<file path="config.mk">
export PLATFORM = ihp-sg13g2
export DESIGN_NAME = gray_to_rgb_colormap
export DESIGN_NICKNAME = d
export VERILOG_FILES = /design/src/rtl/gray_rgb_pkg.sv /design/src/rtl/gray_colormap_px.sv /design/src/rtl/gray_to_rgb_colormap.sv
export SDC_FILE = /design/constraint.sdc
export NUM_CORES = 1
export LEC_CHECK = 0
export BUFFER_PORTS_ARGS = -buffer_cell sg13g2_buf_2
export CELL_PAD_IN_SITES_DETAIL_PLACEMENT = 0
export CELL_PAD_IN_SITES_GLOBAL_PLACEMENT = 1
export CORE_MARGIN = 20
export CORE_UTILIZATION = 46
export CTS_BUF_LIST = sg13g2_buf_16
export DETAILED_ROUTE_END_ITERATION = 8
export HOLD_SLACK_MARGIN = 0.05
export MAX_ROUTING_LAYER = Metal4
export PLACE_DENSITY = 0.93
export SETUP_SLACK_MARGIN = 0.5
export SYNTH_ARGS = -nofsm -noshare
export SYNTH_HDL_FRONTEND = slang
export SYNTH_SLANG_ARGS = --single-unit
</file>
<file path="constraint.sdc">
create_clock -name aclk -period 3.3 [get_ports aclk]
set_input_delay 0.165 -clock aclk [delete_from_list [all_inputs] [get_ports aclk]]
set_output_delay 0.165 -clock aclk [all_outputs]
set_load 0.02 [all_outputs]
</file>
<file path="src/rtl/gray_rgb_pkg.sv">
// Shared constants for the grayscale-to-RGB colormap stream expander:
// colormap codes, pixel widths and the packed RGB byte layout.
package gray_rgb_pkg;

  typedef enum logic [1:0] {
    CMAP_REPLICATE = 2'd0,
    CMAP_INVERT    = 2'd1,
    CMAP_JET       = 2'd2,
    CMAP_HEAT      = 2'd3
  } cmap_e;

  localparam int GRAY_PX_W = 8;
  localparam int RGB_PX_W  = 24;
  localparam int PIXELS    = 4;

  localparam int R_OFS = 16;
  localparam int G_OFS = 0;
  localparam int B_OFS = 8;

  // Places the three colour bytes at their positions within one packed RGB pixel.
  function automatic logic [RGB_PX_W-1:0] packRgb(input logic [7:0] r,
                                                  input logic [7:0] g,
                                                  input logic [7:0] b);
    logic [RGB_PX_W-1:0] px;
    px = '0;
    px[R_OFS +: 8] = r;
    px[G_OFS +: 8] = g;
    px[B_OFS +: 8] = b;
    return px;
  endfunction

endpackage

</file>
<file path="src/rtl/gray_colormap_px.sv">
// Combinational single-pixel colormap: one 8-bit gray value plus a mode code
// produce one packed 24-bit RGB pixel.
module gray_colormap_px
  import gray_rgb_pkg::*;
(
  input  logic [GRAY_PX_W-1:0] i_gray,
  input  logic [1:0]           i_mode,
  output logic [RGB_PX_W-1:0]  o_rgb
);

  logic [7:0] w_inv;
  logic [7:0] w_frac;
  logic [7:0] w_fracInv;
  logic [7:0] w_dbl;

  assign w_inv     = ~i_gray;
  assign w_frac    = {i_gray[5:0], 2'b00};
  assign w_fracInv = ~w_frac;
  // Dropping the MSB before doubling gives 2g below 128 and 2(g-128) above.
  assign w_dbl     = {i_gray[6:0], 1'b0};

  always_comb begin
    o_rgb = '0;
    case (cmap_e'(i_mode))
      CMAP_REPLICATE: o_rgb = packRgb(i_gray, i_gray, i_gray);
      CMAP_INVERT:    o_rgb = packRgb(w_inv, w_inv, w_inv);
      CMAP_JET: begin
        case (i_gray[7:6])
          2'd0:    o_rgb = packRgb(8'h00, w_frac, 8'hFF);
          2'd1:    o_rgb = packRgb(8'h00, 8'hFF, w_fracInv);
          2'd2:    o_rgb = packRgb(w_frac, 8'hFF, 8'h00);
          default: o_rgb = packRgb(8'hFF, w_fracInv, 8'h00);
        endcase
      end
      default: begin
        if (i_gray[7]) o_rgb = packRgb(8'hFF, w_dbl, 8'h00);
        else           o_rgb = packRgb(w_dbl, 8'h00, 8'h00);
      end
    endcase
  end

endmodule

</file>
<file path="src/rtl/gray_to_rgb_colormap.sv">
// AXI-Stream expander: 4-pixel gray beats in, 4-pixel RGB beats out, through a
// 2-stage stallable pipeline with a frame-synchronous colormap selection.
module gray_to_rgb_colormap
  import gray_rgb_pkg::*;
#(
  parameter int C_S_AXIS_gray_TDATA_WIDTH = 32,
  parameter int C_M_AXIS_rgb_TDATA_WIDTH  = 96
) (
  input  logic                                 aclk,
  input  logic                                 areset,
  input  logic [1:0]                           cmap_mode,
  input  logic                                 s_axis_gray_tvalid,
  output logic                                 s_axis_gray_tready,
  input  logic [C_S_AXIS_gray_TDATA_WIDTH-1:0] s_axis_gray_tdata,
  input  logic                                 s_axis_gray_tuser,
  input  logic                                 s_axis_gray_tlast,
  output logic                                 m_axis_rgb_tvalid,
  input  logic                                 m_axis_rgb_tready,
  output logic [C_M_AXIS_rgb_TDATA_WIDTH-1:0]  m_axis_rgb_tdata,
  output logic                                 m_axis_rgb_tuser,
  output logic                                 m_axis_rgb_tlast
);

  logic                                 r_v1;
  logic [C_S_AXIS_gray_TDATA_WIDTH-1:0] r_gray1;
  logic                                 r_user1;
  logic                                 r_last1;
  logic [1:0]                           r_mode1;
  logic [1:0]                           r_actMode;

  logic                                 r_v2;
  logic [C_M_AXIS_rgb_TDATA_WIDTH-1:0]  r_rgb2;
  logic                                 r_user2;
  logic                                 r_last2;

  logic                                 w_adv1;
  logic                                 w_ready;
  logic                                 w_accept;
  logic [1:0]                           w_beatMode;
  logic [C_M_AXIS_rgb_TDATA_WIDTH-1:0]  w_rgb;

  assign w_adv1     = !r_v2 || m_axis_rgb_tready;
  assign w_ready    = !areset && (!r_v1 || w_adv1);
  assign w_accept   = s_axis_gray_tvalid && w_ready;
  // A start-of-frame beat uses the freshly requested mode, not the stale one.
  assign w_beatMode = s_axis_gray_tuser ? cmap_mode : r_actMode;

  always_ff @(posedge aclk or posedge areset) begin
    if (areset) begin
      r_v1      <= 1'b0;
      r_gray1   <= '0;
      r_user1   <= 1'b0;
      r_last1   <= 1'b0;
      r_mode1   <= 2'd0;
      r_actMode <= 2'd0;
    end else begin
      if (w_ready) r_v1 <= s_axis_gray_tvalid;
      if (w_accept) begin
        r_gray1 <= s_axis_gray_tdata;
        r_user1 <= s_axis_gray_tuser;
        r_last1 <= s_axis_gray_tlast;
        r_mode1 <= w_beatMode;
        if (s_axis_gray_tuser) r_actMode <= cmap_mode;
      end
    end
  end

  for (genvar gi = 0; gi < PIXELS; gi++) begin : g_px
    gray_colormap_px u_px (
      .i_gray (r_gray1[gi*GRAY_PX_W +: GRAY_PX_W]),
      .i_mode (r_mode1),
      .o_rgb  (w_rgb[gi*RGB_PX_W +: RGB_PX_W])
    );
  end

  always_ff @(posedge aclk or posedge areset) begin
    if (areset) begin
      r_v2    <= 1'b0;
      r_rgb2  <= '0;
      r_user2 <= 1'b0;
      r_last2 <= 1'b0;
    end else if (w_adv1) begin
      r_v2 <= r_v1;
      if (r_v1) begin
        r_rgb2  <= w_rgb;
        r_user2 <= r_user1;
        r_last2 <= r_last1;
      end
    end
  end

  assign s_axis_gray_tready = w_ready;
  assign m_axis_rgb_tvalid  = r_v2;
  assign m_axis_rgb_tdata   = r_rgb2;
  assign m_axis_rgb_tuser   = r_user2;
  assign m_axis_rgb_tlast   = r_last2;

endmodule

</file>
# Yosys cells after proc, flatten, opt, wreduce, memory -nomap -nowiden

Index checks and enable logic that the tools add are counted.

Logic and storage cells: 53
Register bits after elaboration: 136
Output and inout port bits: 100
Input port bits: 40

Reduce and logical (&&, ||, !) cells: 14
Equality and inequality tests: 10
Muxes and demuxes: 12
Bitwise operators: 8

Operators with widths:

| operator                                                        | count |
|---|---|
| 24-bit one-hot mux with 3 select lines                          | 8 |
| 24-bit two-way mux                                              | 4 |
| 8-bit inverter                                                  | 8 |
| 2-bit by 1-bit == test with 1-bit output, second input constant | 5 |
| 2-bit == test, second input constant                            | 5 |
| 2-bit logical NOT                                               | 5 |
| 2-bit AND reduction                                             | 2 |
| 1-bit logical NOT                                               | 3 |
| 1-bit logical AND                                               | 2 |
| 1-bit logical OR                                                | 2 |

# Depth between registers and ports, before layout

Gate-level depths: netlist (run 1).

Depth in word-level cells: 6
Mapped depth: 7
Mapped depth without buffers: 4

# Cells and area by module

Synthesis (run 1) repeated with hierarchy kept, for this count alone.

Cell total of the unflattened synthesis: 779
Area, all modules: 14899.7 um^2

By module, submodules not included:

| module               | sequential area each (um^2) | cells an instance | area each (um^2) | instances |
|---|---|---|---|---|
| gray_to_rgb_colormap | 6662.5                      | 295               | 9681.6           | 1 |
| gray_colormap_px     | 0.0                         | 121               | 1304.5           | 4 |

# Least setup slack after synthesis (run 1)

No wires, ideal clock.

Kind: reg2reg
Start: register r_v2 (netlist: m_axis_rgb_tvalid)
End: register r_gray1[15]
Path buffers: 2
Clock period less this slack: 1003 ps
Arrival time: 881 ps
Setup time: 122 ps
Setup slack: 2297 ps
Data required time: 3178 ps
Cell stages (with the launch flop): 7
Cells stage by stage: dfrbpq_1 -> nor2b_2 -> a21oi_2 -> nand2_2 -> buf_8 -> buf_16 -> mux2_1

Cells in the longest elaborated chain, start to end: 5

RTL lines:

| what                   | line                       | source |
|---|---|---|
| start, declared        | gray_to_rgb_colormap.sv:31 | `logic r_v2;` |
| start signal, assigned | gray_to_rgb_colormap.sv:83 | `r_v2 <= r_v1;` |
| 1-bit logical NOT      | gray_to_rgb_colormap.sv:42 | `assign w_adv1 = !r_v2 \|\| m_axis_rgb_tready;` |
| 1-bit logical OR       | gray_to_rgb_colormap.sv:42 |  |
| 1-bit logical OR       | gray_to_rgb_colormap.sv:43 | `assign w_ready = !areset && (!r_v1 \|\| w_adv1);` |
| 1-bit logical AND      | gray_to_rgb_colormap.sv:43 |  |
| net s_axis_gray_tready | gray_to_rgb_colormap.sv:13 | `output logic s_axis_gray_tready,` |
| 1-bit logical AND      | gray_to_rgb_colormap.sv:44 | `assign w_accept = s_axis_gray_tvalid && w_ready;` |
| end signal, assigned   | gray_to_rgb_colormap.sv:59 | `r_gray1 <= s_axis_gray_tdata;` |
| end, declared          | gray_to_rgb_colormap.sv:25 | `logic [C_S_AXIS_gray_TDATA_WIDTH-1:0] r_gray1;` |

The timed path passes the listed nets, and every way through them passes these cells.
A chain may end at the register's enable or synchronous reset.

# Worst setup path after layout (run 1)

Start: register r_v1
End: register r_rgb2[18] (netlist: m_axis_rgb_tdata[18])

Cells in the longest elaborated chain, start to end: 1

RTL lines:

| what                          | line                       | source |
|---|---|---|
| start, declared               | gray_to_rgb_colormap.sv:24 | `logic r_v1;` |
| start signal, assigned        | gray_to_rgb_colormap.sv:57 | `if (w_ready) r_v1 <= s_axis_gray_tvalid;` |
| 2-bit AND reduction (no line) | --                         |  |
| end signal, assigned          | gray_to_rgb_colormap.sv:85 | `r_rgb2 <= w_rgb;` |
| end, declared                 | gray_to_rgb_colormap.sv:32 | `logic [C_M_AXIS_rgb_TDATA_WIDTH-1:0] r_rgb2;` |

No other way between the ends.

==> results of run 1 <==
==> worst min path at each step <==
| stage | from | to | cells after the start |
|---|---|---|---|
| 2_1_floorplan | s_axis_gray_tdata[0] | r_gray1[0]$_DFFE_PP0P_ | 1 |
| 3_3_place_gp | m_axis_rgb_tdata[71]$_DFFE_PP0P_ | m_axis_rgb_tdata[71]$_DFFE_PP0P_ | 2 |
| 3_5_place_dp | m_axis_rgb_tdata[22]$_DFFE_PP0P_ | m_axis_rgb_tdata[22]$_DFFE_PP0P_ | 2 |
| 4_1_cts | s_axis_gray_tdata[17] | r_gray1[17]$_DFFE_PP0P_ | 2 |
| 5_1_grt | s_axis_gray_tdata[13] | r_gray1[13]$_DFFE_PP0P_ | 2 |
| 6_report | s_axis_gray_tdata[19] | r_gray1[19]$_DFFE_PP0P_ | 2 |
==> flip-flops by register name (all words and copies together) (netlist names) <==
name	count
m_axis_rgb_tvalid	1
r_actMode	2
m_axis_rgb_tuser	1
r_last1	1
r_gray1	32
m_axis_rgb_tdata	96
r_user1	1
r_v1	1
m_axis_rgb_tlast	1
==> per-layer routing <==
layer   GRT usage [%]  vias up
Metal5              -        -
Metal4              0        0
Metal3          13.89      248
Metal2          22.22     3375
Metal1              -     3715
==> metrics by stage <==
stage          total power, mW  hold WS [ps]  cells  area [um2]  util, %
6_report                 8.502         76.14   1156       18420    57.60
5_1_grt                  8.893         55.06   1156       18420    57.60
4_1_cts                  8.529         51.05   1133       18040    56.43
3_5_place_dp             5.611         279.1   1068       15650    48.93
3_3_place_gp             5.576         271.0   1068       15650    48.93
2_1_floorplan            4.940         296.2    900       14970        -
==> cells by family (layout without fill, tap and decap cells) <==
kind of cell	count (synthesis)	count (layout)	share of synthesized area, %
AO/OA/AOI/OAI	266	266	17.94
XOR/XNOR	23	23	2.230
buffers and inverters	158	414	12.45
flip-flops	136	136	44.50
multiplexers	77	77	9.393
AND/OR/NAND/NOR	240	240	13.49
==> where the power goes <==
group          switching [mW]  internal, mW  total (mW)
sequential              0.285          3.09        3.37
combinational            1.32         0.926        2.25
clock                   0.726          2.15        2.88
total                    2.33          6.17        8.50
==> synth_stat cells, drive strengths merged, types with 5 or more instances <==
master	count
nor2b	18
nand4	8
a221oi	27
mux2	77
and2	5
dfrbpq	136
nor2	61
nand3	17
a21oi	53
or2	6
nand2	87
buf	106
or3	5
a21o	11
a22oi	45
inv	52
nand2b	20
nor3	6
xor2	19
o21ai	130
==> layout make-up <==
type                       count  area (um2)
sequential                   136        6662
timing repair buffer         305        2751
clock inverter                 8       43.55
clock buffer                  49        2223
multi-input combinational    606        6447
fill                        1676       13560
inverter                      52       293.9
==> timing repair <==
action | 4_1_cts | 5_1_grt
hold buffers | 8 | 23
endpoints found under the hold margin | 8 | 23
setup buffers | 0 | 0
endpoints found under the setup margin | 0 | 0
==> metrics.cfg, run 1 <==
[outcome]
outcome = finished, violations left
violations = fanout limit

[die]
dieArea_um2 = 48580
rows = 47
start_util_pct = 46.82
coreArea_um2 = 31980
tap_cells = 0
die_y_um = 220.4
die_width_um = 220.4
ioPinCount = 140

[logic_synthesis]
synth.area.top_cells = dfrbpq_1 (45%), mux2_1 (8.7%), o21ai_1 (7.9%)
ys_warn_count = 1
synth-main-ff-cell = dfrbpq_1
yosysTopAreaCellShare_pct = 44.50
yosysUniqueCellTypes = 34
synth_area_leader_cell = dfrbpq_1
ys_seq_elements = 136
yosysSeqAreaShare_pct = 44.50
syn_inst = 900
avgSynthCellArea_um2 = 16.64
syn-num-nets = 940
syn_area_um2 = 14970

[timing]
skew_ps = 11.18
tns_ps = 0
rsz0062_at_grt = false
fin_ws_ps = 1624
slew_headroom_pct = 87.77
worst_pin_slew_ps = 306.5
timing.final.max_slew_violations = 0
fin_crit_sh_pct = 50.80
setup_viol = 0
drv_fanout = 1
fin_crit_ps = 1676
hold_viol_final = 0
fmax_mhz = 596.6

[global_route]
antenna_found_initial = 0
grt_usage_pct = 12.20
grt_overflow = 0
grt_max_degree = 17
grt_pass1_wl_mm = 49.60
grt_pass1_vias = 7220

[finish]
final_common_cell = buf_2
fin_nets = 1190
diodes = 0
layout_common_cells = buf_2 (141), dfrbpq_1 (136), buf_1 (133), o21ai_1 (130), nand2_1 (86)
drive_gt1_share_pct = 18.34
syn2layout_area_growth_pct = 23.02

[placement]
post-place-ws_ps = 1655
gp_congestion = 0.6393
io_buffers = 139
dp_hpwl_mm = 24.28

[power]
pwr_density_cell_nw_per_um2 = 461.6
power.leakage_nw = 1000
peakVddDrop_mv = 4.686

[setup_path]
critPathSlowestCell = nor2_1
crit_family = buffers and inverters
reg2reg_to = m_axis_rgb_tdata[18]$_DFFE_PP0P_
cp-endpoint = m_axis_rgb_tdata[18]$_DFFE_PP0P_
worst-path-buf-inv = 5
worstPathArrival_ps = 1810
critPathLaunch = r_v1$_DFFE_PP0P_
worstSetupPathType = flip-flop to flip-flop
cpPeakStageDelay_ps = 270
r2r_cells = 8
reg2reg_from = r_v1$_DFFE_PP0P_
worstSetupEndpointType = flip-flop
crit_path_cell_trace = inv_1, nor2_1, buf_2, buf_2, buf_1, buf_1, nor2_1, a221oi_1
reg2reg_slack_ps = 1620
critPathLaunchType = flip-flop
crit_cells = 8
required_ps = 3440
cp_max_fo = 8

[clock_tree]
cts-htree-levels = 5
clockBufferDepth = 3
cts-root-buf = buf_16
clkSinkCount = 136
cts_inserted_buffers = 49
cts_resized = 0
tritoncts = done
clk_pin_slew_ps = 20
insertion_delay_ps = 290

[drt]
routed_wl_mm = 32.50
vias_per_cell = 6.348
dr.max_layer_used = Metal4
wl_metal2_mm = 16.93
wire_per_inst_um = 28.12
ant_nets = 0
vias = 7338
route.detailed.drc = 0
drtPass1Iterations = 5
metal3RoutedLength_mm = 14.29
first_iter_violations = 473
wl_metal4_mm = 1.273

[run]
maxCapViolCount = 0

[hold_path]
hold_class = primary input to flip-flop

(Power assumes the default switching activity.)
==> run 2: changes to the inputs <==
Settings changed: ABC_AREA from default to 1, CORE_UTILIZATION 46 to 40, PLACE_DENSITY 0.93 to 0.9.
Clock period 3.3 ns to 1.47 ns, I/O delays scaled along.
==> run 2 against run 1 <==
Register-to-register slack got worse by 1200 ps. First-iteration DRC count fell by 25%. Clock-buffer cell count did not move. The flow still finishes with violations (fanout limit). Utilization rose by 3.8 points. Via count rose by 0.63%. Clock skew fell by 3.7 ps. Combinational power rose by 110%. Largest cell class unchanged. Worst setup slack got worse by 1200 ps. Total power rose by 120%. Non-clock buffer count rose by 53. Die area rose by 2.2%. Highest routed layer unchanged. Cell area rose by 8.1%.
==> metrics.cfg, run 2 <==
[power]
peakVddDrop_mv = 13.87  ; +200%
finalPower_mw = 18.39  ; +120%
power.leakage_nw = 966.5  ; -3.4%
switching_share_pct = 26.45  ; -0.98 points
p_sw_mw = 4.866  ; +110%
pwr_density_cell_nw_per_um2 = 923.8  ; +100%
p_comb_share_pct = 25.7  ; -0.7 points
seqPwrFrac_pct = 39.1  ; -0.6 points
internal_power_mw = 13.53  ; +120%
power_frac_clock_pct = 35.2  ; +1.3 points

[die]
die_y_um = 222.9  ; +1.1%
ioPinCount = 140  ; unchanged
die_width_um = 222.9  ; +1.1%
dieArea_um2 = 49660  ; +2.2%
tap_cells = 0  ; unchanged
coreArea_um2 = 32410  ; +1.3%
start_util_pct = 41.27  ; -5.5 points
rows = 47  ; unchanged

[outcome]
violations = fanout limit
outcome = finished, violations left

[clock_tree]
cts-htree-levels = 5  ; unchanged
clockBufferDepth = 3  ; unchanged
cts_inserted_buffers = 49  ; unchanged
cts-root-buf = buf_16
clkSinkCount = 136  ; unchanged
tritoncts = done
insertion_delay_ps = 290  ; about the same
clk_pin_slew_ps = 20  ; about the same

[logic_synthesis]
synth_area_leader_cell = dfrbpq_1
synth_most_common_cell = nand2_1
synth-main-ff-cell = dfrbpq_1
syn-num-nets = 980  ; +4.3%
ys_seq_elements = 136  ; unchanged
yosysSeqAreaShare_pct = 49.82  ; +5.3 points
avgSynthCellArea_um2 = 14.23  ; -14%
syn_inst = 940  ; +4.4%
yosysUniqueCellTypes = 22  ; -35%
synth.area.top_cells = dfrbpq_1 (50%), nand2_1 (11%), nor2_1 (9.0%)
ys_warn_count = 1  ; unchanged
syn_area_um2 = 13370  ; -11%
yosysTopAreaCellShare_pct = 49.82  ; +5.3 points
synthTopCellsByCount = nand2_1 (210), nor2_1 (165), dfrbpq_1 (136), a21oi_1 (90), inv_1 (75)

[global_route]
grt_overflow = 0  ; unchanged
grt_max_degree = 17  ; unchanged
grt_pass1_wl_mm = 52.44  ; +5.7%
antenna_found_initial = 0  ; unchanged
grt_pass1_vias = 7677  ; +6.3%
grt_usage_pct = 12.71  ; +0.51 points

[setup_path]
reg2reg_slack_ps = 430  ; -1190 ps
reg2reg_from = m_axis_rgb_tvalid$_DFFE_PP0P_
reg2reg_to = r_actMode[0]$_DFFE_PP0P_
worstPathArrival_ps = 1210  ; -600 ps
cp-endpoint = r_actMode[0]$_DFFE_PP0P_
critPathLaunchType = flip-flop
r2r_cells = 8  ; unchanged
worstSetupPathType = flip-flop to flip-flop
cp_max_fo = 7  ; -1
required_ps = 1640  ; -1800 ps
worstSetupEndpointType = flip-flop
critPathLaunch = m_axis_rgb_tvalid$_DFFE_PP0P_

[finish]
diodes = 0  ; unchanged
largest_register_ffs = 96  ; unchanged
final_common_cell = buf_2
fin_nets = 1335  ; +12%
final_cells = 1301  ; +13%
layout_common_cells = buf_2 (173), nand2_1 (158), dfrbpq_1 (131), nor2_1 (127), buf_1 (84)
drive_gt1_share_pct = 36.66  ; +18 points
syn2layout_area_growth_pct = 48.88
final_util_pct = 61.44  ; +3.8 points

[timing]
fmax_mhz = 964.9  ; +62%
timing.final.max_slew_violations = 0  ; unchanged
rsz0062_at_grt = true
tns_ps = 0  ; unchanged
slew_headroom_pct = 90.86  ; +3.1 points
fin_crit_ps = 1036  ; -639.9 ps
hold_viol_final = 0  ; unchanged
fin_ws_ps = 433.6  ; -1190 ps
fin_crit_sh_pct = 70.50  ; +20 points
skew_ps = 7.497  ; -3.687 ps
worst_pin_slew_ps = 229.2  ; -77.39 ps
drv_fanout = 1  ; unchanged
setup_viol = 0  ; unchanged

[drt]
routed_wl_mm = 34.85  ; +7.2%
route.detailed.drc = 0  ; unchanged
first_iter_violations = 357  ; -25%
vias = 7384  ; +0.63%
ant_nets = 0  ; unchanged
vias_per_cell = 5.676  ; -11%
drtPass1Iterations = 4  ; -1
wire_per_inst_um = 26.78  ; -4.7%

[placement]
dp_hpwl_mm = 25.34  ; +4.3%
gp_congestion = 0.6560  ; +2.6%
place_inst = 1140  ; +6.7%
post-place-ws_ps = 155.0  ; -1500 ps
io_buffers = 139  ; unchanged

[hold_path]
hold_class = primary input to flip-flop

[run]
maxCapViolCount = 0  ; unchanged

## run 2: cell types whose count changed after synthesis, moves of 27 or more
cell,delta
a21oi_1,+38
a221oi_1,-27
mux2_1,-71
nand2_1,+124
nand3_1,+32
nor2_1,+110
nor2_2,+27
o21ai_1,-108
## run 2: cells by family (layout without fill, tap and decap cells)
| group | count (synthesis) | count (layout) | synth area share (%) |
|---|---|---|---|
| muxes | 1 | 1 | 0.1357 |
| and+or+nand+nor | 498 | 498 | 29.23 |
| DFF | 136 | 136 | 49.82 |
| buffers and inverters | 138 | 499 | 8.616 |
| AOI/OAI and AO/OA | 167 | 167 | 12.20 |
## run 2: per-stage QoR
stage / cell area (um2) / hold slack, ps
floorplan: 13390 / 176.3
global placement: 14890 / 247.4
detailed placement: 14890 / 253.4
CTS: 18790 / 111.1
global route: 19910 / 139.5
finish: 19910 / 138.7
## run 2: layout make-up
class | count | area, um2
sequential | 136 | 6672
fill | 1691 | 12490
timing repair buffer | 358 | 4400
multi-input combinational | 666 | 6064
inverter | 84 | 509.8
clock inverter | 8 | 43.55
clock buffer | 49 | 2223
## run 2: power by group through the flow
stage / logic [mW] / clock network (mW) / registers, mW
floorplan: 1.76 / 0 / 7.70
detailed placement: 3.90 / 0 / 7.21
global placement: 3.87 / 0 / 7.19
CTS: 4.41 / 6.52 / 7.20
finish: 4.72 / 6.48 / 7.20
global route: 5.17 / 6.70 / 7.32
## run 2: worst max-delay path: stages, from the launching register on
cell	delay [ps]
dfrbpq_2	200
nand3_1	80
nand3_1	190
buf_8	160
buf_1	80
nor2b_2	80
inv_2	50
nand2_1	40
nand2_1	50
## run 2: worst min path at each step
stage                                    start                        to  slack, ps  depth (start not counted)
final                       s_axis_gray_tvalid   r_gray1[10]$_DFFE_PP0P_        140                          4
after global routing        s_axis_gray_tvalid   r_gray1[10]$_DFFE_PP0P_        140                          4
after CTS                   s_axis_gray_tvalid   r_gray1[22]$_DFFE_PP0P_        110                          4
after detailed placement  s_axis_gray_tdata[2]    r_gray1[2]$_DFFE_PP0P_        250                          3
after global placement    s_axis_gray_tdata[3]    r_gray1[3]$_DFFE_PP0P_        250                          3
after floorplan                   cmap_mode[0]  r_actMode[0]$_DFFE_PP0P_        180                          2
## run 2: routing by layer
metal | global-route usage, % | wire length (um) | vias up
Metal1 | - | - | 3830
Metal2 | 22.66 | 18610 | 3384
Metal3 | 14.74 | 15100 | 170
Metal4 | 0.1784 | 1139 | 0
Metal5 | - | 0 | -
## run 2: what timing repair did
item                       4_1_cts  5_1_grt
hold buffers                    37        0
setup buffers                   43       24
cloned                           0        0
pin swaps                       48       53
hold endpoints to repair        36        0
setup endpoints to repair      125      118
resized for setup              114      164
==> run 3: changes to the inputs <==
Settings changed: ABC_AREA 1 to 0, CORE_UTILIZATION 40 to 46, PLACE_DENSITY 0.9 to 0.93.
Clock period 1.47 ns to 1 ns, I/O delays scaled along.
==> run 3 against run 2 <==
The run ends with fanout limit, setup timing unresolved. Clock power grew 48%. Non-clock buffer count grew 186. Maximum frequency shrank 2.1%. Critical path depth shrank 2. Register-to-register slack lost 490 ps. Utilization grew 15 points. Flip-flop and latch count is the same. Die area shrank 2.2%. Via count grew 19%. Combinational power grew to 2.8 times the previous value. Cell area grew 23%. Global-route usage grew 1.7 points.
==> metrics.cfg, run 3 (synthesis gave the netlist of run 1 again) <==
[setup_path]
reg2reg_slack_ps = -60  ; -490 ps
worstSetupPathType = flip-flop to flip-flop
worstSetupEndpointType = flip-flop
cpPeakStageDelay_ps = 240  ; +40 ps
required_ps = 1150  ; -490 ps
crit_family = compound AO/OA/AOI/OAI gates
reg2reg_from = r_actMode[1]$_DFFE_PP0P_
crit_path_cell_trace = buf_8, buf_4, nand2b_1, o21ai_1, a221oi_1, a21oi_1
critPathLaunchType = flip-flop
cp_max_fo = 6  ; -1
worstPathArrival_ps = 1210  ; about the same
worst-path-buf-inv = 2  ; -1
critPathSlowestCell = dfrbpq_2
critPathLaunch = r_actMode[1]$_DFFE_PP0P_

[die]
tap_cells = 0  ; unchanged
dieArea_um2 = 48580  ; -2.2%
coreArea_um2 = 31980  ; -1.3%
rows = 47  ; unchanged
die_y_um = 220.4  ; -1.1%
ioPinCount = 140  ; unchanged
die_width_um = 220.4  ; -1.1%
start_util_pct = 46.82  ; +5.5 points

[outcome]
violations = fanout limit, setup timing
outcome = finished, violations left

[timing]
worst_pin_slew_ps = 222.6  ; -6.542 ps
fin_crit_sh_pct = 105.9  ; +35 points
drv_fanout = 1  ; unchanged
fin_crit_ps = 1059  ; +22.60 ps
fmax_mhz = 944.3  ; -2.1%
setup_viol = 21  ; +21
tns_ps = -501.9  ; -501.9 ps
slew_headroom_pct = 91.12  ; +0.26 points
fin_ws_ps = -58.98  ; -492.6 ps
hold_viol_final = 0  ; unchanged
timing.final.max_slew_violations = 0  ; unchanged
skew_ps = 27.40  ; +19.90 ps
rsz0062_at_grt = true

[drt]
ant_nets = 0  ; unchanged
route.detailed.drc = 0  ; unchanged
wire_per_inst_um = 28.88  ; +7.8%
first_iter_violations = 647  ; +81%
vias_per_cell = 6.271  ; +10%
drtPass1Iterations = 4  ; unchanged
vias = 8754  ; +19%
routed_wl_mm = 40.31  ; +16%

[global_route]
grt_pass1_vias = 8373  ; +9.1%
grt_use_metal4_pct = 0.2748  ; +0.096 points
top_usage_layer = Metal2
grt_overflow = 0  ; unchanged
grt_usage_pct = 14.38  ; +1.7 points
antenna_found_initial = 0  ; unchanged
grt_pass1_wl_mm = 58.55  ; +12%
grt_use_metal2_pct = 27.71  ; +5.0 points
grt_max_degree = 17  ; unchanged
gr-usage-metal3_pct = 14.97  ; +0.23 points

[hold_path]
hold_start = m_axis_rgb_tready
hold_class = primary input to flip-flop

[clock_tree]
cts_inserted_buffers = 49  ; unchanged
insertion_delay_ps = 300  ; about the same
clockBufferDepth = 3  ; unchanged
cts-htree-levels = 5  ; unchanged
cts-root-buf = buf_16
clkSinkCount = 136  ; unchanged
tritoncts = done
clk_pin_slew_ps = 20  ; about the same

[power]
peakVddDrop_mv = 21.68  ; +56%
power.leakage_nw = 804.8  ; -17%
pwr_density_cell_nw_per_um2 = 1430  ; +55%

[placement]
io_buffers = 139  ; unchanged
gp_congestion = 0.6401  ; -2.4%
dp_hpwl_mm = 26.04  ; +2.8%

[finish]
syn2layout_area_growth_pct = 63.11
diodes = 0  ; unchanged
drive_gt1_share_pct = 38.40  ; +1.7 points
final_common_cell = buf_1
fin_nets = 1429  ; +7.0%
nFillCells = 1179  ; -30%
largest_register_ffs = 96  ; unchanged
final_util_pct = 76.37  ; +15 points
layout_common_cells = buf_1 (223), buf_8 (154), o21ai_1 (130), dfrbpq_2 (113), buf_2 (84)

[run]
maxCapViolCount = 0  ; unchanged

run 3: cell count changes in the layout (fill, tap and decap cells not counted), moves of 89 or more:
cell,previous run,this run
buf_8,35,154
buf_1,84,223
dfrbpq_1,131,23
dfrbpq_2,5,113
buf_2,173,84
nor2_1,127,35
o21ai_1,22,130
run 3: per-stage QoR:
step | instance area [um2] | worst slack [ps] | hold slack (ps) | power [mW] | std cells
after floorplan | 15480 | 56.08 | 146.6 | 16.61 | 900
after global placement | 16900 | -24.09 | 242.1 | 19.13 | 1140
after detailed placement | 16910 | -216.4 | 243.1 | 19.31 | 1141
after global routing | 24420 | -67.16 | 67.30 | 36.29 | 1396
after CTS | 22710 | 7.542 | 62.12 | 33.21 | 1315
final | 24420 | -58.98 | 95.49 | 34.93 | 1396
run 3: report_power, final:
group | switching, mW | internal (mW) | total [mW]
combinational | 5.52 | 7.90 | 13.4
sequential | 1.36 | 10.6 | 11.9
clock | 2.46 | 7.11 | 9.57
run 3: cell type report:
class                           count  area [um2]  area share, %
Sequential cell                   136        6868          28.12
Clock buffer                       49        2223          9.101
Timing Repair Buffer              544        8179          33.49
Multi-Input combinational cell    606        6750          27.64
Clock inverter                      9       48.99         0.2006
Inverter                           52       353.8          1.449
run 3: worst reg2reg max path: cells and delay by family (launching register included):
| kind | cells | stage delay (ps) |
|---|---|---|
| AO/OA/AOI/OAI | 3 | 390 |
| buffers and inverters | 2 | 210 |
| AND/OR/NAND/NOR | 1 | 90 |
| flip-flops | 1 | 240 |
run 3: worst paths after layout:
check | to | cells past startpoint
max | m_axis_rgb_tdata[66]$_DFFE_PP0P_ | 6
min | m_axis_rgb_tvalid$_DFFE_PP0P_ | 4
max reg2reg | m_axis_rgb_tdata[66]$_DFFE_PP0P_ | 6
min reg2reg | m_axis_rgb_tlast$_DFFE_PP0P_ | 1
max in group asynchronous | m_axis_rgb_tlast$_DFFE_PP0P_ | 4
min in group asynchronous | r_gray1[1]$_DFFE_PP0P_ | 3
run 3: metal layers:
metal	wire length (um)	vias up	part of all wire [%]
Metal2	21620	4126	54
Metal3	16010	432	40
Metal1	-	4196	-
Metal4	2685	0	6.7
Metal5	0	-	0
run 3: what timing repair did:
item | in CTS | in global routing
resized for setup | 307 | 133
pin swaps | 31 | 65
hold endpoints to repair | 39 | 1
endpoints found under the setup margin | 235 | 239
hold buffers | 37 | 1
setup buffers | 79 | 80
